## src/rtl/adder_dly_pipe.sv

```systemverilog
// -----------------------------------------------------------------------------
// adder_dly_pipe
//
// Purpose:
//   Clocked, synthesizable stand-in for a '#'-delayed adder. Each accepted
//   sample computes {co, sum} = a + b + ci at WIDTH+1 bits. The result is
//   presented exactly LAT clock cycles after the sample cycle. INERTIAL picks
//   the delay discipline:
//     0 = transport: every accepted sample comes out, one per cycle if needed.
//     1 = inertial : a sample comes out only if no newer sample replaces it
//                    before its delay runs out. Replaced samples are counted.
//
// Parameters:
//   WIDTH     operand / sum width (1..32)
//   LAT       sample-to-output delay in cycles (1..64)
//   INERTIAL  0 = transport, 1 = inertial
//
// Ports:
//   clk       rising-edge clock
//   rst_n     asynchronous active-low reset
//   in_vld    a, b, ci form a sample this cycle
//   a, b      operands (WIDTH bits)
//   ci        carry in
//   flush     synchronous discard of every in-flight / pending sample
//   out_vld   one-cycle pulse, a new result is on co/sum
//   sum       low WIDTH bits of the result, held between pulses
//   co        bit WIDTH of the result, held between pulses
//   drop_cnt  saturating count of samples replaced in inertial mode
// -----------------------------------------------------------------------------
module adder_dly_pipe #(
    parameter int WIDTH    = 4,
    parameter int LAT      = 12,
    parameter int INERTIAL = 0
) (
    input  logic             clk,
    input  logic             rst_n,
    input  logic             in_vld,
    input  logic [WIDTH-1:0] a,
    input  logic [WIDTH-1:0] b,
    input  logic             ci,
    input  logic             flush,
    output logic             out_vld,
    output logic [WIDTH-1:0] sum,
    output logic             co,
    output logic [7:0]       drop_cnt
);

    localparam int RW = WIDTH + 1;

    logic [RW-1:0] newRes;
    logic          accept;

    // Result and valid handed to the output registers on the coming edge.
    logic          launchVld;
    logic [RW-1:0] launchRes;
    logic          dropInc;

    logic          outVld_q;
    logic          outVld_d;
    logic [RW-1:0] outRes_q;
    logic [RW-1:0] outRes_d;
    logic [7:0]    dropCnt_q;
    logic [7:0]    dropCnt_d;

    // Full WIDTH+1 bit sum, so the carry out is never lost before the split.
    assign newRes = {1'b0, a} + {1'b0, b} + RW'(ci);

    // A sample presented together with flush is ignored.
    assign accept = in_vld & ~flush;

    generate
        if (LAT == 1) begin : gDirect
            // One cycle of delay is just the output register itself. An
            // inertial sample can never be replaced within zero waiting
            // cycles, so both disciplines reduce to this path.
            assign launchVld = accept;
            assign launchRes = newRes;
            assign dropInc   = 1'b0;
        end else if (INERTIAL != 0) begin : gInertial
            localparam int TW = 7;

            logic          pend_q;
            logic          pend_d;
            logic [RW-1:0] pendRes_q;
            logic [RW-1:0] pendRes_d;
            logic [TW-1:0] timer_q;
            logic [TW-1:0] timer_d;
            logic          expire;

            // The timer holds the number of edges still to pass before the
            // edge that launches the pending result. Loading LAT-1 on the
            // accepting edge makes that launch edge the end of cycle
            // c+LAT-1, so the pulse is seen in cycle c+LAT.
            assign expire = pend_q && (timer_q == TW'(1));

            // Pending-slot next state. A sample arriving while pending
            // (including the launch cycle itself) replaces the stored result
            // and suppresses its launch. A sample arriving in the cycle the
            // pulse is visible finds the slot already idle and is no drop.
            always_comb begin
                pend_d    = pend_q;
                pendRes_d = pendRes_q;
                timer_d   = timer_q;
                launchVld = 1'b0;
                launchRes = pendRes_q;
                dropInc   = 1'b0;
                if (flush) begin
                    pend_d  = 1'b0;
                    timer_d = '0;
                end else if (in_vld) begin
                    pend_d    = 1'b1;
                    pendRes_d = newRes;
                    timer_d   = TW'(LAT - 1);
                    dropInc   = pend_q;
                end else if (pend_q) begin
                    if (expire) begin
                        launchVld = 1'b1;
                        pend_d    = 1'b0;
                        timer_d   = '0;
                    end else begin
                        timer_d = timer_q - TW'(1);
                    end
                end
            end

            // Pending slot and its down-counter.
            always_ff @(posedge clk or negedge rst_n) begin
                if (!rst_n) begin
                    pend_q    <= 1'b0;
                    pendRes_q <= '0;
                    timer_q   <= '0;
                end else begin
                    pend_q    <= pend_d;
                    pendRes_q <= pendRes_d;
                    timer_q   <= timer_d;
                end
            end
        end else begin : gTransport
            // LAT-1 stages ahead of the output register; together with the
            // output register the line is exactly LAT deep.
            localparam int PD = LAT - 1;

            assign dropInc = 1'b0;

            for (genvar s = 0; s < PD; s++) begin : gStage
                logic          vld_q;
                logic [RW-1:0] res_q;
                logic          srcVld;
                logic [RW-1:0] srcRes;

                if (s == 0) begin : gHead
                    assign srcVld = accept;
                    assign srcRes = newRes;
                end else begin : gBody
                    assign srcVld = gStage[s-1].vld_q & ~flush;
                    assign srcRes = gStage[s-1].res_q;
                end

                // One stage of the shift line; flush empties every stage.
                always_ff @(posedge clk or negedge rst_n) begin
                    if (!rst_n) begin
                        vld_q <= 1'b0;
                        res_q <= '0;
                    end else begin
                        vld_q <= srcVld;
                        res_q <= srcRes;
                    end
                end
            end

            assign launchVld = gStage[PD-1].vld_q;
            assign launchRes = gStage[PD-1].res_q;
        end
    endgenerate

    // Output stage: the pulse lasts one cycle, the result is captured only
    // with a pulse so sum/co hold in between, and flush blocks any launch.
    always_comb begin
        outVld_d  = launchVld & ~flush;
        outRes_d  = outRes_q;
        dropCnt_d = dropCnt_q;
        if (launchVld && !flush) begin
            outRes_d = launchRes;
        end
        if (dropInc && (dropCnt_q != 8'hFF)) begin
            dropCnt_d = dropCnt_q + 8'd1;
        end
    end

    // Registered outputs.
    always_ff @(posedge clk or negedge rst_n) begin
        if (!rst_n) begin
            outVld_q  <= 1'b0;
            outRes_q  <= '0;
            dropCnt_q <= '0;
        end else begin
            outVld_q  <= outVld_d;
            outRes_q  <= outRes_d;
            dropCnt_q <= dropCnt_d;
        end
    end

    assign out_vld  = outVld_q;
    assign sum      = outRes_q[WIDTH-1:0];
    assign co       = outRes_q[WIDTH];
    assign drop_cnt = dropCnt_q;

endmodule

```

## config.mk

```make
export PLATFORM = ihp-sg13g2
export DESIGN_NAME = adder_dly_pipe
export DESIGN_NICKNAME = d
export VERILOG_FILES = /design/src/rtl/adder_dly_pipe.sv
export SDC_FILE = /design/constraint.sdc
export NUM_CORES = 1
export LEC_CHECK = 0
export ABC_AREA = 1
export ABC_CLOCK_PERIOD_IN_PS = 800
export BUFFER_PORTS_ARGS = -buffer_cell sg13g2_buf_1
export CORE_MARGIN = 20
export CORE_UTILIZATION = 54
export DETAILED_ROUTE_END_ITERATION = 12
export GPL_ROUTABILITY_DRIVEN = 0
export PLACE_DENSITY = 0.84
export SETUP_SLACK_MARGIN = 0.4
export SYNTH_ARGS = -nofsm -noshare
export SYNTH_HDL_FRONTEND = slang
export SYNTH_SLANG_ARGS = --single-unit
```

## constraint.sdc

```tcl
create_clock -name clk -period 0.8 [get_ports clk]
set_input_delay 0 -clock clk [delete_from_list [all_inputs] [get_ports clk]]
set_output_delay 0 -clock clk [all_outputs]
set_load 0.01 [all_outputs]
```

After elaboration in Yosys (flattened, before gate mapping):

Index checks and enable logic that the tools add are counted.

* flip-flop bits (word level): 72
* output and inout bits: 14
* logic and storage cells: 41

* add/subtract/negate cells: 2
* bitwise logic cells: 13
* reductions and logical operators: 2

Operators by type and width (number)
* $and 1x1->1: 12
* $add 4x4->5: 1
* $add 5x1->5: 1
* $logic_and 1x1->1: 1
* $logic_not 1->1: 1
* $not 1->1: 1

Longest topological paths before layout:

Gate-level depths: netlist of run 1.

* depth after elaboration: 2
* gate-level depth with buffers: 8
* depth with buffers taken out: 8

Worst setup path after synthesis of run 1:

OpenSTA, ideal clock, no wires.

* path kind: register to register
* start point: register gTransport.gStage[10].vld_q
* end point: register outRes_q[0]
* library setup time: 122 ps
* arrival: 492 ps
* path slack: 186 ps
* cell stages (with the launch flop): 3
* buffers on the path: 0
* period minus slack after synthesis: 614 ps
* cell sequence: dfrbpq_1 nor2b_2 mux2_1

* cells in the longest elaborated chain, start to end: 1

RTL lines
* start, declared: line 146 `logic vld_q;`
* start signal, assigned: line 165 `vld_q <= srcVld;`
* $logic_and 1x1->1: line 182 `if (launchVld && !flush) begin`
* end signal, assigned: line 198 `outRes_q <= outRes_d;`
* end, declared: line 60 `logic [RW-1:0] outRes_q;`

Every way passes these cells.
A chain may end at the register's enable or synchronous reset.

Worst setup path in the final report of run 1:

Same ends and word-level chain as after synthesis.

==> results of run 1 <==
## registers in the layout, summed over array words and instances, names as in the netlist
name	count
out_vld	1
gTransport.gStage.vld_q	11
outRes_q	5
gTransport.gStage.res_q	50
gTransport.gStage.srcRes	5
## kinds of logic (layout without fill, tap and decap cells)
| family | after synthesis | in the layout | share of synthesized area |
|---|---|---|---|
| flops | 72 | 72 | 0.873 |
| simple gates | 27 | 27 | 0.0592 |
| buf+inv | 11 | 70 | 0.0202 |
| xor+xnor | 6 | 6 | 0.0215 |
| mux | 5 | 5 | 0.0224 |
| other cells | 1 | 8 | 0.00180 |
| compound gates | 1 | 1 | 0.00224 |
## layer usage
layer / share of wire / vias up / global-route usage / wire length, um
Metal2: 0.61 / 399 / 0.125 / 2830
Metal4: 0.0024 / 0 / 0 / 11
Metal3: 0.39 / 2 / 0.0611 / 1820
Metal5: 0 / - / 0 / 0
Metal1: - / 558 / - / -
## stage by stage
| step | setup WS (ns) | util | area, um^2 |
|---|---|---|---|
| 5_1_grt | 0.0770 | 0.680 | 4860 |
| 3_3_place_gp | 0.144 | 0.599 | 4280 |
| 6_report | 0.111 | 0.680 | 4860 |
| 4_1_cts | 0.102 | 0.675 | 4830 |
| 3_5_place_dp | 0.0962 | 0.599 | 4280 |
| 2_1_floorplan | 0.186 | - | 4090 |
## synthesized netlist by cell type
| library cell | count |
|---|---|
| inv_1 | 1 |
| nand2_2 | 3 |
| nand2_1 | 9 |
| o21ai_1 | 1 |
| xor2_1 | 5 |
| buf_1 | 9 |
| inv_4 | 1 |
| nor2b_2 | 1 |
| xnor2_1 | 1 |
| nor2b_1 | 12 |
| dfrbpq_1 | 72 |
| nand3_1 | 1 |
| tielo | 1 |
| mux2_1 | 5 |
| nor2_2 | 1 |
## worst register-to-register path: cells and delay by family, from the launching register on
family           cells  stage delay [ns]
DFF                  1             0.17
muxes                1             0.21
and+or+nand+nor      1             0.19
## repair_timing
item | CTS | global route
resized for setup | 8 | 7
cloned | 0 | 0
hold endpoints to repair | 10 | 8
pin swaps | 0 | 3
endpoints found under the setup margin | 14 | 23
setup buffers | 5 | 2
## power breakdown
part | switching [mW] | total [mW] | internal [mW]
Sequential | 0.0569 | 5.41 | 5.36
Combinational | 0.104 | 0.167 | 0.0632
Clock | 0.901 | 2.43 | 1.53
Total | 1.06 | 8.01 | 6.95
## final timing paths
kind	start	endpoint	slack, ns	cells after the start
max reg2reg	gTransport.gStage[10].vld_q	outRes_q[0]	0.11	2
min reg2reg	gTransport.gStage[1].res_q[1]	gTransport.gStage[2].res_q[1]	0.19	0
min	flush	gTransport.gStage[10].vld_q	-0.13	2
min in group asynchronous	rst_n	gTransport.gStage[1].res_q[4]	0.03	2
max in group asynchronous	rst_n	gTransport.gStage[2].res_q[2]	0.53	3
max	gTransport.gStage[10].vld_q	outRes_q[0]	0.11	2
## layout make-up
cell class,instances,area (um^2),share of cell area
Timing Repair Buffer,43,372,0.0766
Clock buffer,17,392,0.0807
Clock inverter,8,43.5,0.00897
Tie cell,8,58.1,0.0120
Inverter,2,16.3,0.00336
Multi-Input combinational cell,39,445,0.0916
Sequential cell,72,3530,0.727
==> results.txt, run 1 <==
Failing checks = negative hold slack, max-fanout violations
Die Span Y = 127 um
DR vias = 959
Number of synthesis warnings = 1
Inst Count DP = 154
DRT Wirelength = 4660 um
Die ar. = 0.0160 mm^2
DR DRC count = 0
Clock transition at path regs = 0.03 ns
Root Buffer = buf_4
Wire per inst = 24.7 um
Final hold vios = 9
Max incr delay on CP = 0.21 ns
Worst skew pair latency = 0.32 ns
Most frequent cells in the layout = dfrbpq_1, buf_1, buf_8, buf_2
Routed vias/inst = 5.07
Cell area after synthesis = 0.00404 mm^2
Antenna violations before repair = 0
GRT Overall Usage = 0.0444
Initial core utilization = 0.566
Die X = 127 um
Crit path kind = register to register
Share of layout cells above drive strength 1 = 0.217
CP cell instances = nor2b_2 -> mux2_1
Max Slew Vio Count = 0
Fmax = 1450 MHz
Maxcap violations = 0
Largest net degree at the start of global routing = 17
Sequential share of the synthesized area = 0.873
Starting DRT DRC Count = 33
CP startpoint kind = register
Rows = 22
RSZ-0062 raised after global routing = true
Cells after Synth = 123
CTS tree = built
Final Skew = 0.00360 ns
Dpl hpwl = 3190 um
Fin Hold WS = -0.133 ns
Clock buffer depth = 2
Worst-Margin Slew = 0.188 ns
Vias in the first global route = 1100
Tot Pwr = 8.01 mW
Setup TNS = 0 ns
Rel. slew slack = 0.925
Synth Register Bits = 72
Pwr dens = 1650 mW/mm^2
H-tree level count = 4
Tapcells = 0
Hold WC Path Type = input pin to register
Most common cell after layout, fill and taps aside = dfrbpq_1
Run status = finished, violations left
Post-route ant nets = 0
Area Overhead vs Synth = 20.1%
Syn avg cell area = 32.9 um^2
CP bufs+invs = 0
Port Buffers = 18
Post-CTS Hold Fix Bufs = 3
First-pass GRT wire length = 7280 um
# fillers = 302
Unique masters post-synth = 15
Top Family by Delay on Critical Path = multiplexers
Synth top area share = 0.873
CTS buffer count = 17
Final Cycle Share = 0.861
Crit path max fanout = 6
Core ar. = 0.00715 mm^2
Worst endpoint required time = 1.00 ns
Grt total ovfl = 0
Drt pass-1 iters = 4
Crit. End Element = register
ANT cells = 0
Final std cells w/o fill = 189
NumNets Final = 196
P_leak = 180 nW
CP max stage cell = mux2_1
Final setup fails = 0
Area contributors post-synth = dfrbpq_1, nor2b_1, mux2_1, xor2_1, buf_1
Synth area leader = dfrbpq_1
Data arrival, critical path = 0.89 ns
Sink Count = 72
Peak VDD IR = 10300 uV
Max-fanout violation count = 1
Post-layout minimum cycle time = 0.689 ns
I/O pin count = 27
Note: power is estimated with default switching activity, not from simulation.
==> run 2, diff against run 1 <==
--- a/config.mk
+++ b/config.mk
@@ -6,13 +6,13 @@
 export NUM_CORES = 1
 export LEC_CHECK = 0
 export ABC_AREA = 1
-export ABC_CLOCK_PERIOD_IN_PS = 800
+export ABC_CLOCK_PERIOD_IN_PS = 900
 export BUFFER_PORTS_ARGS = -buffer_cell sg13g2_buf_1
 export CORE_MARGIN = 20
-export CORE_UTILIZATION = 54
+export CORE_UTILIZATION = 58
 export DETAILED_ROUTE_END_ITERATION = 12
 export GPL_ROUTABILITY_DRIVEN = 0
-export PLACE_DENSITY = 0.84
+export PLACE_DENSITY = 0.89
 export SETUP_SLACK_MARGIN = 0.4
 export SYNTH_ARGS = -nofsm -noshare
 export SYNTH_HDL_FRONTEND = slang
==> constraint.sdc (replaced) <==
create_clock -name clk -period 0.9 [get_ports clk]
set_input_delay 0 -clock clk [delete_from_list [all_inputs] [get_ports clk]]
set_output_delay 0 -clock clk [all_outputs]
set_load 0.01 [all_outputs]
==> run 2 against run 1 <==
The flow still finishes with violations (negative hold slack, max-fanout violations). Final area increased by 1.9%. Setup slack improved by 0.10 ns. Non-clock buffer count rose by 6. Critical endpoint is now outRes_q[1]. Largest cell class unchanged.
==> results.txt, run 2 (synthesized netlist as in run 1, its figures left out) <==
Gate power share = 0.023
Fin Hold WS = -0.0663 ns
DR DRC count = 0
Dpl hpwl = 2880 um
Failing checks = negative hold slack, max-fanout violations
NumNets Final = 202
Root Buffer = buf_4
I/O pin count = 27
Die ar. = 0.0152 mm^2
Final Util = 0.751
Int Pwr = 6.20 mW
CTS buffer count = 17
Switching part of the total = 0.130
Metal4 WL = 24 um
CP startpoint kind = register
Area Overhead vs Synth = 22.4%
Seq pwr share = 0.675
Most frequent cells in the layout = dfrbpq_1, buf_1, buf_8, nor2b_1, buf_2
Peak VDD IR = 7370 uV
Largest register by flop count = gTransport.gStage.res_q
Sink Count = 72
Crit path kind = register to register
Vias in the first global route = 1119
Post-route ant nets = 0
Die Span Y = 123 um
Initial core utilization = 0.613
Drt pass-1 iters = 4
Tapcells = 0
Setup TNS = 0 ns
Worst endpoint required time = 1.10 ns
RSZ-0062 raised after global routing = true
Starting DRT DRC Count = 16
Share of layout cells above drive strength 1 = 0.200
Largest net degree at the start of global routing = 17
Fmax = 1450 MHz
Core ar. = 0.00659 mm^2
Metal2 wire length = 2520 um
Crit. End Element = register
Max incr delay on CP = 0.21 ns
GRT Overall Usage = 0.0443
Max Slew Vio Count = 0
Post-layout minimum cycle time = 0.688 ns
Grt total ovfl = 0
ANT cells = 0
Rel. slew slack = 0.918
Die X = 123 um
Clock network fraction of design power = 0.302
Final Skew = 0.00175 ns
# fillers = 245
Antenna violations before repair = 0
Final Cycle Share = 0.764
First-pass GRT wire length = 7080 um
Worst skew pair latency = 0.32 ns
Clock buffer depth = 2
Post-CTS Hold Fix Bufs = 8
CP max stage cell = mux2_1
Final hold vios = 3
Clock transition at path regs = 0.03 ns
NetSw = 930 uW
Wire per inst = 22.5 um
Crit path max fanout = 6
Port Buffers = 18
P_leak = 141 nW
Run status = finished, violations left
Biggest regs = gTransport.gStage.res_q: 50 flops, gTransport.gStage.vld_q: 11 flops
CP cell instances = nor2b_2 -> mux2_1
Worst-Margin Slew = 0.206 ns
Routed vias/inst = 5.05
Pwr dens = 1440 mW/mm^2
Hold WC Path Type = input pin to register
Data arrival, critical path = 0.89 ns
Rows = 21
DR vias = 985
DRT Wirelength = 4380 um
Max-fanout violation count = 1
Most common cell after layout, fill and taps aside = dfrbpq_1
CTS tree = built
H-tree level count = 4
Max reg flops = 50
Final setup fails = 0
Metal3 wire len = 1840 um
Maxcap violations = 0
run 2: changes by cell type in the layout (fill, tap and decap cells not counted), sizes merged:
cell,previous run,this run
dlygate4sd3,1,3
dlygate4sd2,2,5
buf,57,58
run 2: path summary, 6_finish.rpt:
kind | cells past startpoint | slack [ns] | start | endpoint
worst min-delay path | 3 | -0.07 | b[1] | gTransport.gStage[0].res_q[1]
worst max register to register | 2 | 0.21 | gTransport.gStage[10].vld_q | outRes_q[1]
min in group asynchronous | 2 | 0.06 | rst_n | gTransport.gStage[4].res_q[4]
worst max-delay path | 2 | 0.21 | gTransport.gStage[10].vld_q | outRes_q[1]
max in group asynchronous | 4 | 0.50 | rst_n | gTransport.gStage[2].res_q[2]
worst min register to register | 0 | 0.19 | gTransport.gStage[0].res_q[2] | gTransport.gStage[1].res_q[2]
run 2: metal layers:
metal | up-vias | share of wire | global-route usage
Metal5 | - | 0 | 0
Metal1 | 571 | - | -
Metal4 | 0 | 0.0055 | 0
Metal2 | 410 | 0.57 | 0.117
Metal3 | 4 | 0.42 | 0.0664
run 2: through the flow:
| step | instance area (um^2) | power (mW) | instances | setup slack [ns] |
|---|---|---|---|---|
| 6_report | 4950 | 7.13 | 195 | 0.212 |
| 3_3_place_gp | 4300 | 4.97 | 154 | 0.241 |
| 5_1_grt | 4950 | 7.34 | 195 | 0.169 |
| 4_1_cts | 4920 | 7.18 | 193 | 0.200 |
| 2_1_floorplan | 4090 | 4.89 | 130 | 0.286 |
| 3_5_place_dp | 4310 | 4.99 | 155 | 0.0988 |
run 2: power by group through the flow:
stage                     Sequential (mW)  Clock (mW)  Combinational [mW]
final                                4.81        2.15               0.163
after CTS                            4.82        2.20               0.165
after floorplan                      4.83           0              0.0620
after global routing                 4.83        2.33               0.182
after global placement               4.84           0               0.130
after detailed placement             4.85           0               0.140
run 2: worst max-delay path, delay by kind of cell (launching register included):
kind,cells,cell delay (ns)
multiplexers,1,0.21
AND/OR/NAND/NOR,1,0.20
flip-flops,1,0.17
run 2: timing repair:
item                                    4_1_cts  5_1_grt
gates resized for setup                       6        9
cloned                                        0        0
setup buffers                                 5        2
pin swaps                                     0        4
endpoints found under the hold margin        11        3
endpoints found under the setup margin       12       16
run 2: layout make-up:
class	instances	area (um^2)	area share
clock buffer	17	392	0.0792
inverter	2	16.3	0.00330
sequential	72	3530	0.713
multi-input combinational	39	434	0.0876
timing repair buffer	49	477	0.0964
clock inverter	8	43.5	0.00880
tie	8	58.1	0.0117
==> run 3, diff against run 2 <==
--- a/config.mk
+++ b/config.mk
@@ -5,14 +5,14 @@
 export SDC_FILE = /design/constraint.sdc
 export NUM_CORES = 1
 export LEC_CHECK = 0
-export ABC_AREA = 1
-export ABC_CLOCK_PERIOD_IN_PS = 900
+export ABC_AREA = 0
+export ABC_CLOCK_PERIOD_IN_PS = 800
 export BUFFER_PORTS_ARGS = -buffer_cell sg13g2_buf_1
 export CORE_MARGIN = 20
-export CORE_UTILIZATION = 58
+export CORE_UTILIZATION = 54
 export DETAILED_ROUTE_END_ITERATION = 12
 export GPL_ROUTABILITY_DRIVEN = 0
-export PLACE_DENSITY = 0.89
+export PLACE_DENSITY = 0.84
 export SETUP_SLACK_MARGIN = 0.4
 export SYNTH_ARGS = -nofsm -noshare
 export SYNTH_HDL_FRONTEND = slang
==> constraint.sdc (replaced) <==
create_clock -name clk -period 0.8 [get_ports clk]
set_input_delay 0 -clock clk [delete_from_list [all_inputs] [get_ports clk]]
set_output_delay 0 -clock clk [all_outputs]
set_load 0.01 [all_outputs]
==> run 3 against run 2 <==
The flow still finishes with violations (negative hold slack, max-fanout violations). Core utilization decreased by 5.9 points. Flip-flop and latch count stayed put. Combinational power up 13%. Die area grew 5.1%. Total power rose by 13%. First-iteration DRC count rose to 3.1 times the previous value. Clock skew up 0.00072 ns. Area after synthesis is 0.18% higher. Setup slack got worse by 0.11 ns. Critical path type unchanged.
==> results.txt, run 3 <==
Synth top area share = 0.871
Maxcap violations = 0
Final hold vios = 9
Port Buffers = 18
Wire per inst = 25.6 um
Share of layout cells above drive strength 1 = 0.214
Starting DRT DRC Count = 50
Final Cycle Share = 0.867
GRT Overall Usage = 0.0457
Dpl hpwl = 3170 um
Clock network fraction of design power = 0.302
Largest net degree at the start of global routing = 17
Crit path kind = register to register
Rel. slew slack = 0.912
RSZ-0062 raised after global routing = true
Clock transition at path regs = 0.03 ns
Grt total ovfl = 0
First-pass GRT wire length = 7470 um
CP startpoint kind = register
Synth top cells by count = dfrbpq_1, nor2b_1, buf_1, xnor2_1
Most common cell after layout, fill and taps aside = dfrbpq_1
Final Skew = 0.00247 ns
Crit path max fanout = 3
Max Slew Vio Count = 0
Worst-Margin Slew = 0.220 ns
Rows = 22
Core ar. = 0.00719 mm^2
Max reg flops = 50
Largest register by flop count = gTransport.gStage.res_q
Pwr dens = 1620 mW/mm^2
Max-fanout violation count = 1
Metal3 Track Usage GR = 0.0640
Die ar. = 0.0160 mm^2
Die Span Y = 127 um
Final setup fails = 0
NumNets Final = 203
Fin Hold WS = -0.123 ns
NetSw = 1.08 mW
DR DRC count = 0
Area Overhead vs Synth = 22.8%
Post-route ant nets = 0
Number of synthesis warnings = 1
Fmax = 1440 MHz
Sequential share of the synthesized area = 0.871
Unique masters post-synth = 16
CTS buffer count = 17
Area contributors post-synth = dfrbpq_1, xnor2_1, nor2b_1, mux2_1, buf_1
Switching part of the total = 0.134
Clock buffer depth = 2
Post-layout minimum cycle time = 0.694 ns
Top-count cell post-synth = dfrbpq_1
Synth Register Bits = 72
Most frequent cells in the layout = dfrbpq_1, buf_1, buf_8, buf_2
Tot Pwr = 8.08 mW
Vias in the first global route = 1133
Crit. End Element = register
P_leak = 179 nW
Max incr delay on CP = 0.17 ns
I/O pin count = 27
Cell area after synthesis = 0.00405 mm^2
DRT Wirelength = 5030 um
Worst skew pair latency = 0.32 ns
Drt pass-1 iters = 4
Synth area leader = dfrbpq_1
Setup TNS = 0 ns
CP cell instances = nor2b_2 -> buf_2 -> mux2_1
Most used DFF post-synth = dfrbpq_1
Syn avg cell area = 33.5 um^2
CP max stage cell = dfrbpq_1
Peak VDD IR = 9940 uV
Antenna violations before repair = 0
Hold WC Path Type = input pin to register
Biggest regs = gTransport.gStage.res_q: 50 flops, gTransport.gStage.vld_q: 11 flops
Initial core utilization = 0.564
Sink Count = 72
Most Crowded Layer GR = Metal2
Die X = 127 um
Gate power share = 0.023
Data arrival, critical path = 0.90 ns
DR vias = 1030
Routed vias/inst = 5.26
Run status = finished, violations left
Int Pwr = 6.99 mW
H-tree level count = 4
Worst endpoint required time = 1.00 ns
Root Buffer = buf_4
ANT cells = 0
Cells after Synth = 121
Failing checks = negative hold slack, max-fanout violations
Metal4 Use GR = 0
CTS tree = built
Tapcells = 0
Grt Metal2 use = 0.127
Seq pwr share = 0.675
-- run 3: changes by cell type after synthesis, sizes merged --
cell,before,now
or2,0,1
inv,2,0
xor2,5,1
a22oi,0,1
xnor2,1,7
nand2,12,3
nand3,1,0
a21oi,0,2
a21o,0,1
o21ai,1,5
nor2b,13,12
-- run 3: layout make-up --
cell class / instances / area (um^2)
fillers: 285 / 2210
repair buffers: 52 / 479
tie cells: 8 / 58.1
clock inverters: 8 / 43.5
clock buffers: 17 / 392
flip-flops and latches: 72 / 3530
multi-input cells: 39 / 468
-- run 3: worst max-delay path: cells and delay by family (launching register included) --
| kind | cells | cell delay, ns |
|---|---|---|
| and+or+nand+nor | 1 | 0.11 |
| buffers and inverters | 1 | 0.12 |
| DFF | 1 | 0.17 |
| muxes | 1 | 0.17 |
-- run 3: metrics by stage --
step	instance area (um^2)	utilization	hold slack, ns	setup WS, ns	cells
5_1_grt	4970	0.692	-0.137	0.0632	196
3_5_place_dp	4300	0.598	0.155	0.0341	152
6_report	4970	0.692	-0.123	0.106	196
3_3_place_gp	4300	0.598	0.151	0.0975	152
4_1_cts	4900	0.682	-0.130	0.0775	189
2_1_floorplan	4100	-	0.0528	0.186	128
-- run 3: timing repair --
action                                  in CTS  in global routing
endpoints found under the setup margin      17                 64
hold buffers                                 5                  1
hold endpoints to repair                    13                 14
pin swaps                                    2                  3
resized for setup                           10                 14
setup buffers                                7                  6
-- run 3: power groups by stage --
stage	Sequential, mW	Combinational, mW	Clock (mW)
4_1_cts	5.45	0.179	2.49
6_report	5.45	0.185	2.44
5_1_grt	5.47	0.205	2.64
3_5_place_dp	5.49	0.156	0
3_3_place_gp	5.47	0.143	0
2_1_floorplan	5.45	0.0660	0
-- run 3: worst paths after layout --
check	slack [ns]	cells past startpoint	startpoint	endpoint
worst max-delay path	0.11	3	gTransport.gStage[10].vld_q	outRes_q[3]
worst min-delay path	-0.12	2	flush	gTransport.gStage[9].vld_q
worst max register to register	0.11	3	gTransport.gStage[10].vld_q	outRes_q[3]
worst min register to register	0.19	0	gTransport.gStage[4].res_q[4]	gTransport.gStage[5].res_q[4]
max in group asynchronous	0.44	3	rst_n	gTransport.gStage[0].res_q[3]
min in group asynchronous	0.01	2	rst_n	gTransport.gStage[7].res_q[3]
-- run 3: per-layer routing --
layer | vias up | share of wire | routed length (um)
Metal2 | 439 | 0.62 | 3110
Metal1 | 587 | - | -
Metal3 | 4 | 0.38 | 1910
Metal5 | - | 0 | 0
Metal4 | 0 | 0.0014 | 7
-- run 3: kinds of logic (layout without fill, tap and decap cells) --
kind of cell / Yosys count / after routing / share of synthesized area
compound gates: 9 / 9 / 0.0228
simple gates: 17 / 17 / 0.0372
other cells: 1 / 8 / 0.00179
xor+xnor: 8 / 8 / 0.0287
flops: 72 / 72 / 0.871
mux: 5 / 5 / 0.0224
buf+inv: 9 / 77 / 0.0161
